### config.mk
export PLATFORM = ihp-sg13g2
export DESIGN_NAME = seg16_message_scroller_flat
export DESIGN_NICKNAME = d
export VERILOG_FILES = /design/src/rtl/seg16_message_scroller_if.sv /design/src/rtl/seg16_message_scroller.sv /design/src/flat_wrapper.sv
export SDC_FILE = /design/constraint.sdc
export NUM_CORES = 1
export LEC_CHECK = 0
export ABC_AREA = 1
export BUFFER_PORTS_ARGS = -buffer_cell sg13g2_buf_2
export CORE_MARGIN = 20
export CORE_UTILIZATION = 50
export DETAILED_ROUTE_END_ITERATION = 10
export GPL_TIMING_DRIVEN = 0
export PLACE_DENSITY = 0.69
export SYNTH_ARGS = -nofsm -noshare
export SYNTH_HDL_FRONTEND = slang
export SYNTH_SLANG_ARGS = --single-unit
### constraint.sdc
create_clock -name CLK -period 4.48 [get_ports CLK]
set_input_delay 0.672 -clock CLK [delete_from_list [all_inputs] [get_ports CLK]]
set_output_delay 0.672 -clock CLK [all_outputs]
set_load 0.03 [all_outputs]
### src/rtl/seg16_message_scroller_if.sv
// Character write channel of seg16_message_scroller: valid/ready handshake
// carrying one character per transfer plus an end-of-message marker.
interface seg16_message_scroller_if;
  logic       wr_valid;
  logic       wr_ready;
  logic [7:0] wr_data;
  logic       wr_last;

  modport master (output wr_valid, output wr_data, output wr_last, input wr_ready);
  modport slave  (input wr_valid, input wr_data, input wr_last, output wr_ready);
endinterface

### src/rtl/seg16_message_scroller.sv
// Stores a message, then shows it one character at a time (dwell, blank gap) on a
// common-anode 16-segment display, looping forever. `SEG16_PWM_DIM_EN adds PWM dimming.
module seg16_message_scroller #(
  parameter int MSG_DEPTH    = 8,
  parameter int DWELL_CYCLES = 16777216,
  parameter int BLANK_CYCLES = 1048576
) (
  input  logic                         CLK,
  input  logic                         reset_n,
  seg16_message_scroller_if.slave      wr,
  input  logic                         abort,
`ifdef SEG16_PWM_DIM_EN
  input  logic [3:0]                   brightness,
`endif
  output logic                         busy,
  output logic [$clog2(MSG_DEPTH)-1:0] char_index,
  output logic [15:0]                  seg_n,
  output logic                         dp_n
);
  localparam int IDX_W   = $clog2(MSG_DEPTH);
  localparam int FILL_W  = IDX_W + 1;
  localparam int MAX_CYC = (DWELL_CYCLES > BLANK_CYCLES) ? DWELL_CYCLES : BLANK_CYCLES;
  localparam int CNT_W   = (MAX_CYC > 1) ? $clog2(MAX_CYC) : 1;
  localparam logic [CNT_W-1:0]  DWELL_LAST  = CNT_W'(DWELL_CYCLES - 1);
  localparam logic [CNT_W-1:0]  BLANK_LAST  = CNT_W'(BLANK_CYCLES - 1);
  localparam logic [FILL_W-1:0] FULL_MINUS1 = FILL_W'(MSG_DEPTH - 1);

  typedef enum logic [1:0] {IDLE, LOAD, SHOW, GAP} state_e;

  // Lit-segment font, bits 15..0 = a,b,c,d,e,f,g,h,k,m,n,u,p,t,s,r; lowercase folds to uppercase.
  function automatic logic [15:0] seg_lit(input logic [6:0] code);
    logic [6:0] up;
    up = (code >= 7'h61 && code <= 7'h7A) ? code - 7'h20 : code;
    case (up)
      7'h20: seg_lit = 16'h0000;  7'h2D: seg_lit = 16'h0018;
      7'h30: seg_lit = 16'hFF00;  7'h31: seg_lit = 16'h3000;
      7'h32: seg_lit = 16'hEE18;  7'h33: seg_lit = 16'hFC18;
      7'h34: seg_lit = 16'h3118;  7'h35: seg_lit = 16'hDD18;
      7'h36: seg_lit = 16'hDF18;  7'h37: seg_lit = 16'hF000;
      7'h38: seg_lit = 16'hFF18;  7'h39: seg_lit = 16'hFD18;
      7'h41: seg_lit = 16'hF318;  7'h42: seg_lit = 16'hFC52;
      7'h43: seg_lit = 16'hCF00;  7'h44: seg_lit = 16'hFC42;
      7'h45: seg_lit = 16'hCF08;  7'h46: seg_lit = 16'hC308;
      7'h47: seg_lit = 16'hDF10;  7'h48: seg_lit = 16'h3318;
      7'h49: seg_lit = 16'hCC42;  7'h4A: seg_lit = 16'h3E00;
      7'h4B: seg_lit = 16'h032C;  7'h4C: seg_lit = 16'h0F00;
      7'h4D: seg_lit = 16'h33A0;  7'h4E: seg_lit = 16'h3384;
      7'h4F: seg_lit = 16'hFF00;  7'h50: seg_lit = 16'hE318;
      7'h51: seg_lit = 16'hFF04;  7'h52: seg_lit = 16'hE31C;
      7'h53: seg_lit = 16'hDD18;  7'h54: seg_lit = 16'hC042;
      7'h55: seg_lit = 16'h3F00;  7'h56: seg_lit = 16'h0321;
      7'h57: seg_lit = 16'h3305;  7'h58: seg_lit = 16'h00A5;
      7'h59: seg_lit = 16'h00A2;  7'h5A: seg_lit = 16'hCC21;
      default: seg_lit = 16'hFFFF;
    endcase
  endfunction

  state_e            state_q;
  logic [FILL_W-1:0] fill_q;
  logic [IDX_W-1:0]  idx_q;
  logic [CNT_W-1:0]  cnt_q;
  logic [15:0]       seg_n_q, seg_n_d;
  logic              dp_n_q, dp_n_d;
  logic [7:0]        msg_mem [MSG_DEPTH];
  logic [7:0]        cur_char;
  logic              wr_fire;
  logic              drive_on;

  assign wr.wr_ready = ((state_q == IDLE) || (state_q == LOAD)) && (fill_q < FILL_W'(MSG_DEPTH));
  assign wr_fire     = wr.wr_valid && wr.wr_ready;
  assign busy        = (state_q == SHOW) || (state_q == GAP);
  assign char_index  = idx_q;
  assign seg_n       = seg_n_q;
  assign dp_n        = dp_n_q;

  // NOTE: the buffer is deliberately not reset; only characters written since the last
  // reset/abort are ever addressed, so reset logic here would buy nothing.
  always_ff @(posedge CLK) begin
    if (wr_fire && !abort) msg_mem[fill_q[IDX_W-1:0]] <= wr.wr_data;
  end

`ifdef SEG16_PWM_DIM_EN
  logic [3:0] pwm_q;
  always_ff @(posedge CLK or negedge reset_n) begin
    if (!reset_n) pwm_q <= '0;
    else          pwm_q <= pwm_q + 4'd1;
  end
  assign drive_on = (pwm_q < brightness);
`else
  assign drive_on = 1'b1;
`endif

  always_comb begin
    // NOTE: defaults come first so every path assigns every output and no latch is inferred.
    seg_n_d  = '1;
    dp_n_d   = 1'b1;
    cur_char = msg_mem[idx_q];
    if (state_q == SHOW && drive_on) begin
      seg_n_d = ~seg_lit(cur_char[6:0]);
      dp_n_d  = ~cur_char[7];
    end
  end

  // NOTE: all state updates use <= so every register samples the pre-edge values.
  always_ff @(posedge CLK or negedge reset_n) begin
    if (!reset_n) begin
      state_q <= IDLE;
      fill_q  <= '0;
      idx_q   <= '0;
      cnt_q   <= '0;
      seg_n_q <= '1;
      dp_n_q  <= 1'b1;
    end else begin
      seg_n_q <= seg_n_d;
      dp_n_q  <= dp_n_d;
      if (abort) begin
        state_q <= IDLE;
        fill_q  <= '0;
        idx_q   <= '0;
        cnt_q   <= '0;
      end else begin
        case (state_q)
          IDLE, LOAD: if (wr_fire) begin
            fill_q <= fill_q + FILL_W'(1);
            if (wr.wr_last || fill_q == FULL_MINUS1) begin
              state_q <= SHOW;
              idx_q   <= '0;
              cnt_q   <= '0;
            end else begin
              state_q <= LOAD;
            end
          end
          SHOW: if (cnt_q == DWELL_LAST) begin
            state_q <= GAP;
            cnt_q   <= '0;
          end else begin
            cnt_q <= cnt_q + CNT_W'(1);
          end
          GAP: if (cnt_q == BLANK_LAST) begin
            state_q <= SHOW;
            cnt_q   <= '0;
            // Wrap after the last stored character so the message repeats.
            idx_q   <= ({1'b0, idx_q} == fill_q - FILL_W'(1)) ? '0 : idx_q + IDX_W'(1);
          end else begin
            cnt_q <= cnt_q + CNT_W'(1);
          end
          default: state_q <= IDLE;
        endcase
      end
    end
  end
endmodule

### src/flat_wrapper.sv
// flat-port wrapper written by rule: the top's interface ports become plain ports
module seg16_message_scroller_flat 
#(
  parameter int MSG_DEPTH    = 8,
  parameter int DWELL_CYCLES = 16777216,
  parameter int BLANK_CYCLES = 1048576
)
  (CLK, reset_n, abort, busy, char_index, seg_n, dp_n, wr_wr_valid, wr_wr_data, wr_wr_last, wr_wr_ready);
  seg16_message_scroller_if wr_i ();
  input  logic CLK;
  input  logic reset_n;
  input  logic abort;
  output logic busy;
  output logic [$clog2(MSG_DEPTH)-1:0] char_index;
  output logic [15:0] seg_n;
  output logic dp_n;
  input wire logic [$bits(wr_i.wr_valid)-1:0] wr_wr_valid;
  input wire logic [$bits(wr_i.wr_data)-1:0] wr_wr_data;
  input wire logic [$bits(wr_i.wr_last)-1:0] wr_wr_last;
  output wire logic [$bits(wr_i.wr_ready)-1:0] wr_wr_ready;
  assign wr_i.wr_valid = wr_wr_valid;
  assign wr_i.wr_data = wr_wr_data;
  assign wr_i.wr_last = wr_wr_last;
  assign wr_wr_ready = wr_i.wr_ready;
  seg16_message_scroller #(.MSG_DEPTH(MSG_DEPTH), .DWELL_CYCLES(DWELL_CYCLES), .BLANK_CYCLES(BLANK_CYCLES)) u_core (.CLK(CLK), .reset_n(reset_n), .wr(wr_i), .abort(abort), .busy(busy), .char_index(char_index), .seg_n(seg_n), .dp_n(dp_n));
endmodule
==> flow_metrics.env, run 1 <==
export IMPL_cts_resized=0
export IMPL_grt_pass1_wl_um=33690
export IMPL_overflow=0
export IMPL_io_pins=35
export IMPL_drt_metal2_wl_um=11020
export IMPL_ys_ff_latch=112
export IMPL_grt_max_degree=17
export IMPL_wl_metal3_um=8529
export IMPL_vias=5391
export IMPL_clockBufferDepth=2
export IMPL_period_needed_ns=2.380
export IMPL_required_ns=4.66
export IMPL_ant_nets=0
export IMPL_cts_hold_buf=0
export IMPL_hold_violations=0
export IMPL_ys_types=32
export IMPL_power_switching_share_pct=32.48
export IMPL_slew_headroom_pct=88.57
export IMPL_portBuffers=34
export IMPL_avgSynthCellArea_um2=14.30
export IMPL_first_pass_iters=4
export IMPL_pwr_share_comb_pct=36.6
export IMPL_antenna_found_initial=0
export IMPL_stdcell_count=903
export IMPL_ir_drop_uv=5457
export IMPL_synth_main_ff_cell="dfrbpq_1"
export IMPL_finalSetupViolCount=0
export IMPL_wl_metal4_um=1198
export IMPL_clkLatencyLatePin_ns=0.30
export IMPL_avgViaCountPerCell=5.970
export IMPL_path_clk_slew_ns=0.03
export IMPL_start_util_pct=51.34
export IMPL_finalInstanceArea_um2=12560
export IMPL_cp_end_kind="flop"
export IMPL_place_area_um2=11810
export IMPL_n_tap_cell=0
export IMPL_final_nets=918
export IMPL_pwr_density_cell_nw_per_um2=313.6
export IMPL_maxCapViolations=0
export IMPL_syn_to_final_growth_pct=16.32
export IMPL_placedCellCount=886
export IMPL_fin_ws_ns=2.100
export IMPL_p_leak_nw=585.7
export IMPL_violations="max-fanout violations"
export IMPL_hold_path_class="reg2reg"
export IMPL_criticalPathCategory="reg2reg"
export IMPL_cts_tree="done"
export IMPL_fill_cells=1155
export IMPL_status="finished with violations"
export IMPL_period_share_pct=53.13
export IMPL_h_tree_depth=4
export IMPL_intPower_mw=2.658
export IMPL_die_h_um=186.9
export IMPL_gp_congestion=0.4732
export IMPL_tns_ns=0
export IMPL_coreArea_um2=21030
export IMPL_wl_um=20770
export IMPL_whs_ns=0.2905
export IMPL_worstSetupStartpointType="flop"
export IMPL_dieArea_um2=34950
export IMPL_grt_pass1_vias=5360
export IMPL_syn_inst=755
export IMPL_mappedNetlistArea_um2=10800
export IMPL_grt_usage_pct=8.429
export IMPL_worst_path_max_fanout=8
export IMPL_diodes=0
export IMPL_clock_root_buffer="buf_8"
export IMPL_final_layout_size_suffix_gt1_share_pct=9.635
export IMPL_ys_seq_area_share_pct=50.82
export IMPL_wire_per_inst_um=23.00
export IMPL_clock_sinks=112
export IMPL_fin_skew_ns=0.003634
export IMPL_cts_buffers=17
export IMPL_fp_row_count=38
export IMPL_die_w_um=186.9
export IMPL_fanout_violations=1
export IMPL_final_common_cell="nand2_1"
export IMPL_dp_hpwl_um=16460
export IMPL_worstPathArrival_ns=2.56
export IMPL_drc=0
export IMPL_pre_cts_ws_ns=2.138
export IMPL_p_sw_mw=1.279
export IMPL_final_cell_mix="nand2_1 (142), dfrbpq_1 (112), o21ai_1 (90)"
export IMPL_final_max_slew_viol_count=0
export IMPL_timing_fmax_mhz=420.2
export IMPL_totalPowerFinal_mw=3.938
export IMPL_p_clk_share_pct=20.6
export IMPL_yosysWarnings=1
export IMPL_pwr_share_seq_pct=42.8
export IMPL_first_iter_violations=255
export IMPL_tightest_slew_ns=0.2865
export IMPL_final_util_pct=59.72
export IMPL_rsz0062_at_grt="false"
export IMPL_postCtsSetupRepairBufs=0
## synthesized netlist by cell type, types with 5 or more instances
cell | count | share of area [%]
nor2_1 | 86 | 5.8
nor2b_1 | 24 | 2.0
buf_1 | 20 | 1.3
dfrbpq_1 | 112 | 51
a221oi_1 | 5 | 0.67
nor3_1 | 25 | 2.1
a21o_1 | 5 | 0.59
nand3_1 | 43 | 3.6
a21oi_1 | 49 | 4.1
nand2b_1 | 25 | 2.1
nand2_2 | 11 | 1.1
inv_2 | 5 | 0.34
o21ai_1 | 90 | 7.6
inv_1 | 76 | 3.8
nand2_1 | 142 | 9.5
## power groups by stage
| stage | Sequential [mW] | Combinational, mW | Clock (mW) |
|---|---|---|---|
| after floorplan | 1.69 | 1.02 | 0 |
| after global placement | 1.69 | 1.36 | 0 |
| after detailed placement | 1.70 | 1.42 | 0 |
| after CTS | 1.68 | 1.43 | 0.827 |
| after global routing | 1.70 | 1.62 | 0.856 |
| final | 1.68 | 1.44 | 0.812 |
## per-layer routing
layer   vias up  track usage (%)  share of wire (%)
Metal5        -                0               0.11
Metal4        2           0.2340                5.8
Metal2     2431            22.10                 53
Metal1     2766                -                  -
Metal3      192            12.49                 41
## flip-flops by register name (all words and copies together), names as in the netlist
signal,flops
u_core.msg_mem,64
u_core.seg_n,14
u_core.state_q,2
u_core.char_index,3
u_core.cnt_q,24
u_core.fill_q,4
u_core.dp_n,1
## cell type report
cell class / count / area (um^2) / area share [%]
inverters: 83 / 471.7 / 3.757
tie cells: 64 / 464.5 / 3.699
repair buffers: 68 / 555.2 / 4.421
clock buffers: 17 / 749.3 / 5.967
multi-input cells: 530 / 4543 / 36.18
plain buffers: 29 / 286.7 / 2.283
flip-flops and latches: 112 / 5487 / 43.69
## worst paths after layout
| check | from | end | slack (ns) | depth (start not counted) |
|---|---|---|---|---|
| max in group asynchronous | reset_n | u_core.cnt_q[13]$_DFFE_PN0P_ | 3.18 | 4 |
| worst min-delay path | u_core.msg_mem[4][2]$_DFFE_PP_ | u_core.msg_mem[4][2]$_DFFE_PP_ | 0.29 | 2 |
| min in group asynchronous | reset_n | u_core.state_q[1]$_DFFE_PN0P_ | 0.76 | 2 |
| worst max register to register | u_core.char_index[1]$_DFFE_PN0P_ | u_core.seg_n[6]$_DFF_PN1_ | 2.10 | 18 |
| worst min register to register | u_core.msg_mem[4][2]$_DFFE_PP_ | u_core.msg_mem[4][2]$_DFFE_PP_ | 0.29 | 2 |
| worst max-delay path | u_core.char_index[1]$_DFFE_PN0P_ | u_core.seg_n[6]$_DFF_PN1_ | 2.10 | 18 |
## worst max-delay path, stage by stage, from the launching register on
cell and delay [ns]:
dfrbpq_1 0.28, inv_4 0.05, buf_1 0.16, nor2_2 0.21, buf_8 0.13, buf_1 0.16, a21oi_1 0.10, nand3_1 0.08
nand2_2 0.11, nand2_2 0.09, nand2_2 0.08, nor2_2 0.10, nor2_2 0.07, o21ai_1 0.13, nand2_2 0.13, nor2b_2 0.16
nand2b_2 0.10, nand2_2 0.08, nor2_1 0.05
## cell families after synthesis
logic type	synth area share, %
AO/OA/AOI/OAI	13.48
XOR/XNOR	0.4034
buffers and inverters	7.025
flip-flops	50.82
multiplexers	0.1681
other	0.06723
AND/OR/NAND/NOR	28.03
Note: power is estimated with default switching activity, not from simulation.
==> inputs of run 2 (changes only) <==
==> constraint.sdc (replaced) <==
create_clock -name CLK -period 2.2 [get_ports CLK]
set_input_delay 0.33 -clock CLK [delete_from_list [all_inputs] [get_ports CLK]]
set_output_delay 0.33 -clock CLK [all_outputs]
set_load 0.03 [all_outputs]
==> run 2 against run 1 <==
The flow still finishes with violations (max-fanout violations). Clock-buffer cell count is the same. Highest routed layer unchanged. Wire length grew 2.0%. Cell count grew 1.6%. Global-route usage is essentially flat. Combinational power grew 120%. Register-to-register slack lost 2.0 ns. Worst setup slack lost 2.0 ns. Die area is the same. Clock skew is essentially flat. Critical path type unchanged. First-iteration DRC count shrank 3.5%.
==> flow_metrics.env, run 2 (synthesis results as in run 1) <==
export IMPL_status="finished with violations"
export IMPL_violations="max-fanout violations"
export IMPL_fin_skew_ns=0.003586
export IMPL_h_tree_depth=4
export IMPL_maxCapViolations=0
export IMPL_finalSetupViolCount=0
export IMPL_worst_path_max_fanout=8
export IMPL_clock_root_buffer="buf_8"
export IMPL_seq_area_um2=5489
export IMPL_p_sw_mw=2.678
export IMPL_grt_max_degree=17
export IMPL_cp_slowest_cell="dfrbpq_1"
export IMPL_pwr_share_comb_pct=38.2
export IMPL_gp_congestion=0.4732
export IMPL_cts_tree="done"
export IMPL_fp_row_count=38
export IMPL_crit_path_frequent_cell="nand2_1"
export IMPL_io_pins=35
export IMPL_dieArea_um2=34950
export IMPL_path_cells="buf_8, buf_2, buf_4, nor2b_1, a21oi_2, o21ai_1, nand2_1, buf_4, buf_2, inv_4, nand2_2, nor2_2, nor2_2, o21ai_1, nand2_2, nor2b_2, buf_8, nand2_1, nand2_1, nor2_1"
export IMPL_overflow=0
export IMPL_worstSetupStartpointType="flop"
export IMPL_power_switching_share_pct=32.58
export IMPL_cts_buffers=17
export IMPL_antenna_found_initial=0
export IMPL_die_w_um=186.9
export IMPL_avgViaCountPerCell=5.984
export IMPL_timing_fmax_mhz=484.2
export IMPL_pwr_share_seq_pct=41.7
export IMPL_coreArea_um2=21030
export IMPL_p_clk_share_pct=20.1
export IMPL_required_ns=2.38
export IMPL_final_cell_mix="nand2_1 (142), dfrbpq_1 (111), o21ai_1 (90)"
export IMPL_cpPeakStageDelay_ns=0.19
export IMPL_clock_sinks=112
export IMPL_worstPathArrival_ns=2.25
export IMPL_wl_um=21180
export IMPL_clockBufferDepth=2
export IMPL_wire_per_inst_um=23.10
export IMPL_criticalPathCategory="reg2reg"
export IMPL_first_pass_iters=4
export IMPL_fill_cells=1145
export IMPL_start_util_pct=51.34
export IMPL_p_leak_nw=577.6
export IMPL_pwr_density_cell_nw_per_um2=645.0
export IMPL_grt_usage_pct=8.458
export IMPL_path_clk_slew_ns=0.03
export IMPL_period_share_pct=93.88
export IMPL_drc=0
export IMPL_final_max_slew_viol_count=0
export IMPL_first_iter_violations=246
export IMPL_period_needed_ns=2.065
export IMPL_slew_headroom_pct=88.72
export IMPL_die_h_um=186.9
export IMPL_grt_pass1_wl_um=33830
export IMPL_vias=5487
export IMPL_fanout_violations=1
export IMPL_syn_to_final_growth_pct=18.03
export IMPL_dp_hpwl_um=16460
export IMPL_final_common_cell="nand2_1"
export IMPL_intPower_mw=5.541
export IMPL_diodes=0
export IMPL_clkLatencyLatePin_ns=0.30
export IMPL_n_tap_cell=0
export IMPL_grt_pass1_vias=5389
export IMPL_final_layout_size_suffix_gt1_share_pct=11.34
export IMPL_final_nets=932
export IMPL_largest_reg_flops=64
export IMPL_multiInputGateArea_um2=4563
export IMPL_tightest_slew_ns=0.2829
export IMPL_place_area_um2=11810
export IMPL_ant_nets=0
export IMPL_portBuffers=34
export IMPL_final_util_pct=60.60
export IMPL_ir_drop_uv=11910
export IMPL_finalInstanceArea_um2=12740
export IMPL_hold_violations=0
export IMPL_cp_end_kind="flop"
export IMPL_hold_path_class="in2reg"
-- run 2: layout make-up --
type | instances | area share, %
Clock buffer | 17 | 5.881
Inverter | 83 | 3.731
Multi-Input combinational cell | 530 | 35.81
Sequential cell | 112 | 43.07
Tie cell | 64 | 3.645
Timing Repair Buffer | 82 | 5.610
Buffer | 29 | 2.250
-- run 2: path summary, 6_finish.rpt --
path / from / endpoint / slack (ns) / cells past startpoint
max reg2reg: u_core.char_index[0]$_DFFE_PN0P_ / u_core.seg_n[11]$_DFF_PN1_ / 0.13 / 20
min in group asynchronous: reset_n / u_core.state_q[1]$_DFFE_PN0P_ / 0.41 / 2
min: wr_wr_data[1] / u_core.msg_mem[0][1]$_DFFE_PP_ / 0.21 / 3
min reg2reg: u_core.msg_mem[5][0]$_DFFE_PP_ / u_core.msg_mem[5][0]$_DFFE_PP_ / 0.29 / 2
max in group asynchronous: reset_n / u_core.cnt_q[13]$_DFFE_PN0P_ / 1.24 / 4
max: u_core.char_index[0]$_DFFE_PN0P_ / u_core.seg_n[11]$_DFF_PN1_ / 0.13 / 20
-- run 2: routing by layer --
metal	part of all wire [%]	vias to the layer above	wire (um)	GRT usage, %
Metal3	41	207	8651	12.50
Metal4	6.6	3	1408	0.2340
Metal5	0.061	-	13	0
Metal1	-	2793	-	-
Metal2	52	2484	11110	22.22
-- run 2: per-stage QoR --
stage	hold slack, ns	power [mW]	TNS (ns)	cells	worst slack (ns)
2_1_floorplan	0.2657	5.531	0	818	0.5394
6_report	0.2089	8.219	0	917	0.1346
4_1_cts	0.1905	8.074	0	907	0.02201
3_3_place_gp	0.2757	6.206	0	852	0.2397
3_5_place_dp	0.2790	6.353	-1.377	886	-0.1419
5_1_grt	0.2168	8.677	-0.03554	917	-0.01221
-- run 2: worst max-delay path, delay by kind of cell, from the launching register on --
family	cells	cell delay (ns)
and+or+nand+nor	10	0.78
DFF	1	0.19
AOI/OAI and AO/OA	3	0.31
buffers and inverters	7	0.67
-- run 2: power groups by stage --
stage / Sequential, mW / Combinational [mW] / Clock, mW
floorplan: 3.45 / 2.08 / 0
global placement: 3.45 / 2.76 / 0
detailed placement: 3.45 / 2.90 / 0
CTS: 3.43 / 2.96 / 1.68
global route: 3.45 / 3.48 / 1.74
finish: 3.43 / 3.14 / 1.65
-- run 2: repair_timing --
item                       CTS  global route
pin swaps                    1             8
hold buffers                 0             0
setup endpoints to repair   14            14
hold endpoints to repair     0             0
resized for setup            4            15
setup buffers                4            10
==> inputs of run 3 (changes only) <==
--- a/config.mk
+++ b/config.mk
@@ -8,10 +8,9 @@
 export ABC_AREA = 1
 export BUFFER_PORTS_ARGS = -buffer_cell sg13g2_buf_2
 export CORE_MARGIN = 20
-export CORE_UTILIZATION = 50
+export CORE_UTILIZATION = 45
 export DETAILED_ROUTE_END_ITERATION = 10
 export GPL_TIMING_DRIVEN = 0
-export PLACE_DENSITY = 0.69
 export SYNTH_ARGS = -nofsm -noshare
 export SYNTH_HDL_FRONTEND = slang
 export SYNTH_SLANG_ARGS = --single-unit
==> run 3 against run 2 <==
The flow still finishes with violations (max-fanout violations). Register-to-register slack gained 0.05 ns. Worst setup slack gained 0.050 ns. Sequential share of layout area grew 0.35 points. Critical endpoint is now u_core.seg_n[6]$_DFF_PN1_. Global-route usage shrank 0.88 points. Critical path depth shrank 1. Flip-flop and latch count is the same. Wire length grew 0.93%.
==> flow_metrics.env, run 3 (synthesis results as in run 1) <==
export IMPL_hold_path_class="in2reg"
export IMPL_final_layout_size_suffix_gt1_share_pct=11.23
export IMPL_wl_metal4_um=787
export IMPL_worst_path_max_fanout=8
export IMPL_clkLatencyLatePin_ns=0.30
export IMPL_ir_drop_uv=7188
export IMPL_crit_path_start="u_core.char_index[0]$_DFFE_PN0P_"
export IMPL_wl_metal3_um=9020
export IMPL_slew_headroom_pct=87.93
export IMPL_dp_hpwl_um=16760
export IMPL_antenna_found_initial=0
export IMPL_first_iter_violations=259
export IMPL_r2r_end="u_core.seg_n[6]$_DFF_PN1_"
export IMPL_worstPathArrival_ns=2.20
export IMPL_gp_congestion=0.5244
export IMPL_drc=0
export IMPL_wl_um=21380
export IMPL_rsz0062_at_grt="false"
export IMPL_reg2reg_setup_slack_ns=0.18
export IMPL_ant_nets=0
export IMPL_first_pass_iters=4
export IMPL_path_clk_slew_ns=0.03
export IMPL_diodes=0
export IMPL_reg2reg_depth=19
export IMPL_fin_skew_ns=0.005524
export IMPL_n_tap_cell=0
export IMPL_final_cell_mix="nand2_1 (142), dfrbpq_1 (111), o21ai_1 (90)"
export IMPL_clock_root_buffer="buf_8"
export IMPL_grt_pass1_wl_um=33560
export IMPL_hold_violations=0
export IMPL_finalInstanceArea_um2=12640
export IMPL_die_w_um=194.9
export IMPL_tns_ns=0
export IMPL_overflow=0
export IMPL_die_h_um=194.9
export IMPL_required_ns=2.39
export IMPL_vias=5337
export IMPL_largest_reg_flops=64
export IMPL_maxCapViolations=0
export IMPL_dieArea_um2=37980
export IMPL_whs_ns=0.2106
export IMPL_coreArea_um2=23370
export IMPL_status="finished with violations"
export IMPL_start_util_pct=46.20
export IMPL_h_tree_depth=4
export IMPL_avgViaCountPerCell=5.878
export IMPL_final_nets=923
export IMPL_place_area_um2=11810
export IMPL_p_leak_nw=728.9
export IMPL_final_common_cell="nand2_1"
export IMPL_drt_metal2_wl_um=11570
export IMPL_cts_buffers=17
export IMPL_grt_usage_pct=7.580
export IMPL_violations="max-fanout violations"
export IMPL_io_pins=35
export IMPL_cp_end_kind="flop"
export IMPL_clock_sinks=112
export IMPL_portBuffers=34
export IMPL_timing_fmax_mhz=496.1
export IMPL_grt_pass1_vias=5341
export IMPL_final_max_slew_viol_count=0
export IMPL_crit_path_end="u_core.seg_n[6]$_DFF_PN1_"
export IMPL_grt_max_degree=17
export IMPL_cts_tree="done"
export IMPL_totalPowerFinal_mw=8.090
export IMPL_worstSetupStartpointType="flop"
export IMPL_fanout_violations=1
export IMPL_period_share_pct=91.62
export IMPL_syn_to_final_growth_pct=17.09
export IMPL_finalSetupViolCount=0
export IMPL_period_needed_ns=2.016
export IMPL_clockBufferDepth=2
export IMPL_timing_rr_start="u_core.char_index[0]$_DFFE_PN0P_"
export IMPL_criticalPathCategory="reg2reg"
export IMPL_cts_hold_buf=0
export IMPL_pwr_density_cell_nw_per_um2=640.0
export IMPL_wire_per_inst_um=23.54
export IMPL_tightest_slew_ns=0.3028
export IMPL_fp_row_count=40
## run 3: cell types whose count changed in the layout (fill, tap and decap cells not counted), sizes merged
cell,delta
buf,-9
## run 3: power by group
| group | internal, mW | switching, mW | total [mW] |
|---|---|---|---|
| sequential | 3.31 | 0.123 | 3.43 |
| combinational | 1.07 | 1.95 | 3.02 |
| clock | 1.09 | 0.550 | 1.64 |
| total | 5.47 | 2.62 | 8.09 |
## run 3: layout make-up
cell class	instances	area [um^2]
Fill cell	1345	10730
Sequential cell	112	5489
Multi-Input combinational cell	530	4558
Clock buffer	17	749.3
Timing Repair Buffer	73	622.3
Inverter	83	471.7
Tie cell	64	464.5
Buffer	29	286.7
## run 3: through the flow
step / utilization [%] / worst slack (ns) / std cells
final: 54.09 / 0.1843 / 908
after floorplan: - / 0.5394 / 818
after global routing: 54.09 / 0.002429 / 908
after CTS: 53.85 / 0.01039 / 905
after detailed placement: 50.53 / -0.1592 / 886
after global placement: 49.47 / 0.1754 / 852
## run 3: worst min-delay path by stage
stage / start / end / slack (ns) / depth (start not counted)
5_1_grt: wr_wr_data[1] / u_core.msg_mem[0][1]$_DFFE_PP_ / 0.21 / 3
2_1_floorplan: u_core.msg_mem[1][0]$_DFFE_PP_ / u_core.msg_mem[1][0]$_DFFE_PP_ / 0.27 / 2
3_5_place_dp: u_core.msg_mem[4][4]$_DFFE_PP_ / u_core.msg_mem[4][4]$_DFFE_PP_ / 0.28 / 2
6_report: wr_wr_data[1] / u_core.msg_mem[0][1]$_DFFE_PP_ / 0.21 / 3
4_1_cts: wr_wr_data[1] / u_core.msg_mem[0][1]$_DFFE_PP_ / 0.19 / 3
3_3_place_gp: u_core.msg_mem[5][2]$_DFFE_PP_ / u_core.msg_mem[5][2]$_DFFE_PP_ / 0.28 / 2
## run 3: timing repair
action                     in CTS  in global routing
pin swaps                       2                  3
setup endpoints to repair      14                 14
setup buffers                   2                  3
resized for setup               4                 12
## run 3: per-layer routing
layer / track usage [%] / part of all wire (%)
Metal4: 0 / 3.7
Metal2: 19.89 / 54
Metal3: 11.41 / 42
Metal5: 0 / 0.014
## run 3: critical path: stages (launching register included)
cell and delay (ns):
dfrbpq_1 0.20, buf_8 0.09, nand2_2 0.10, inv_4 0.07, buf_8 0.08, buf_2 0.13, a22oi_1 0.08, nand3_1 0.06
nand2_2 0.11, buf_4 0.13, nand2_2 0.04, inv_2 0.06, nor2_2 0.10, nor2_2 0.07, o21ai_1 0.11, nand2_2 0.11
nor2b_2 0.15, nand2b_2 0.09, nand2_2 0.07, nor2_1 0.05
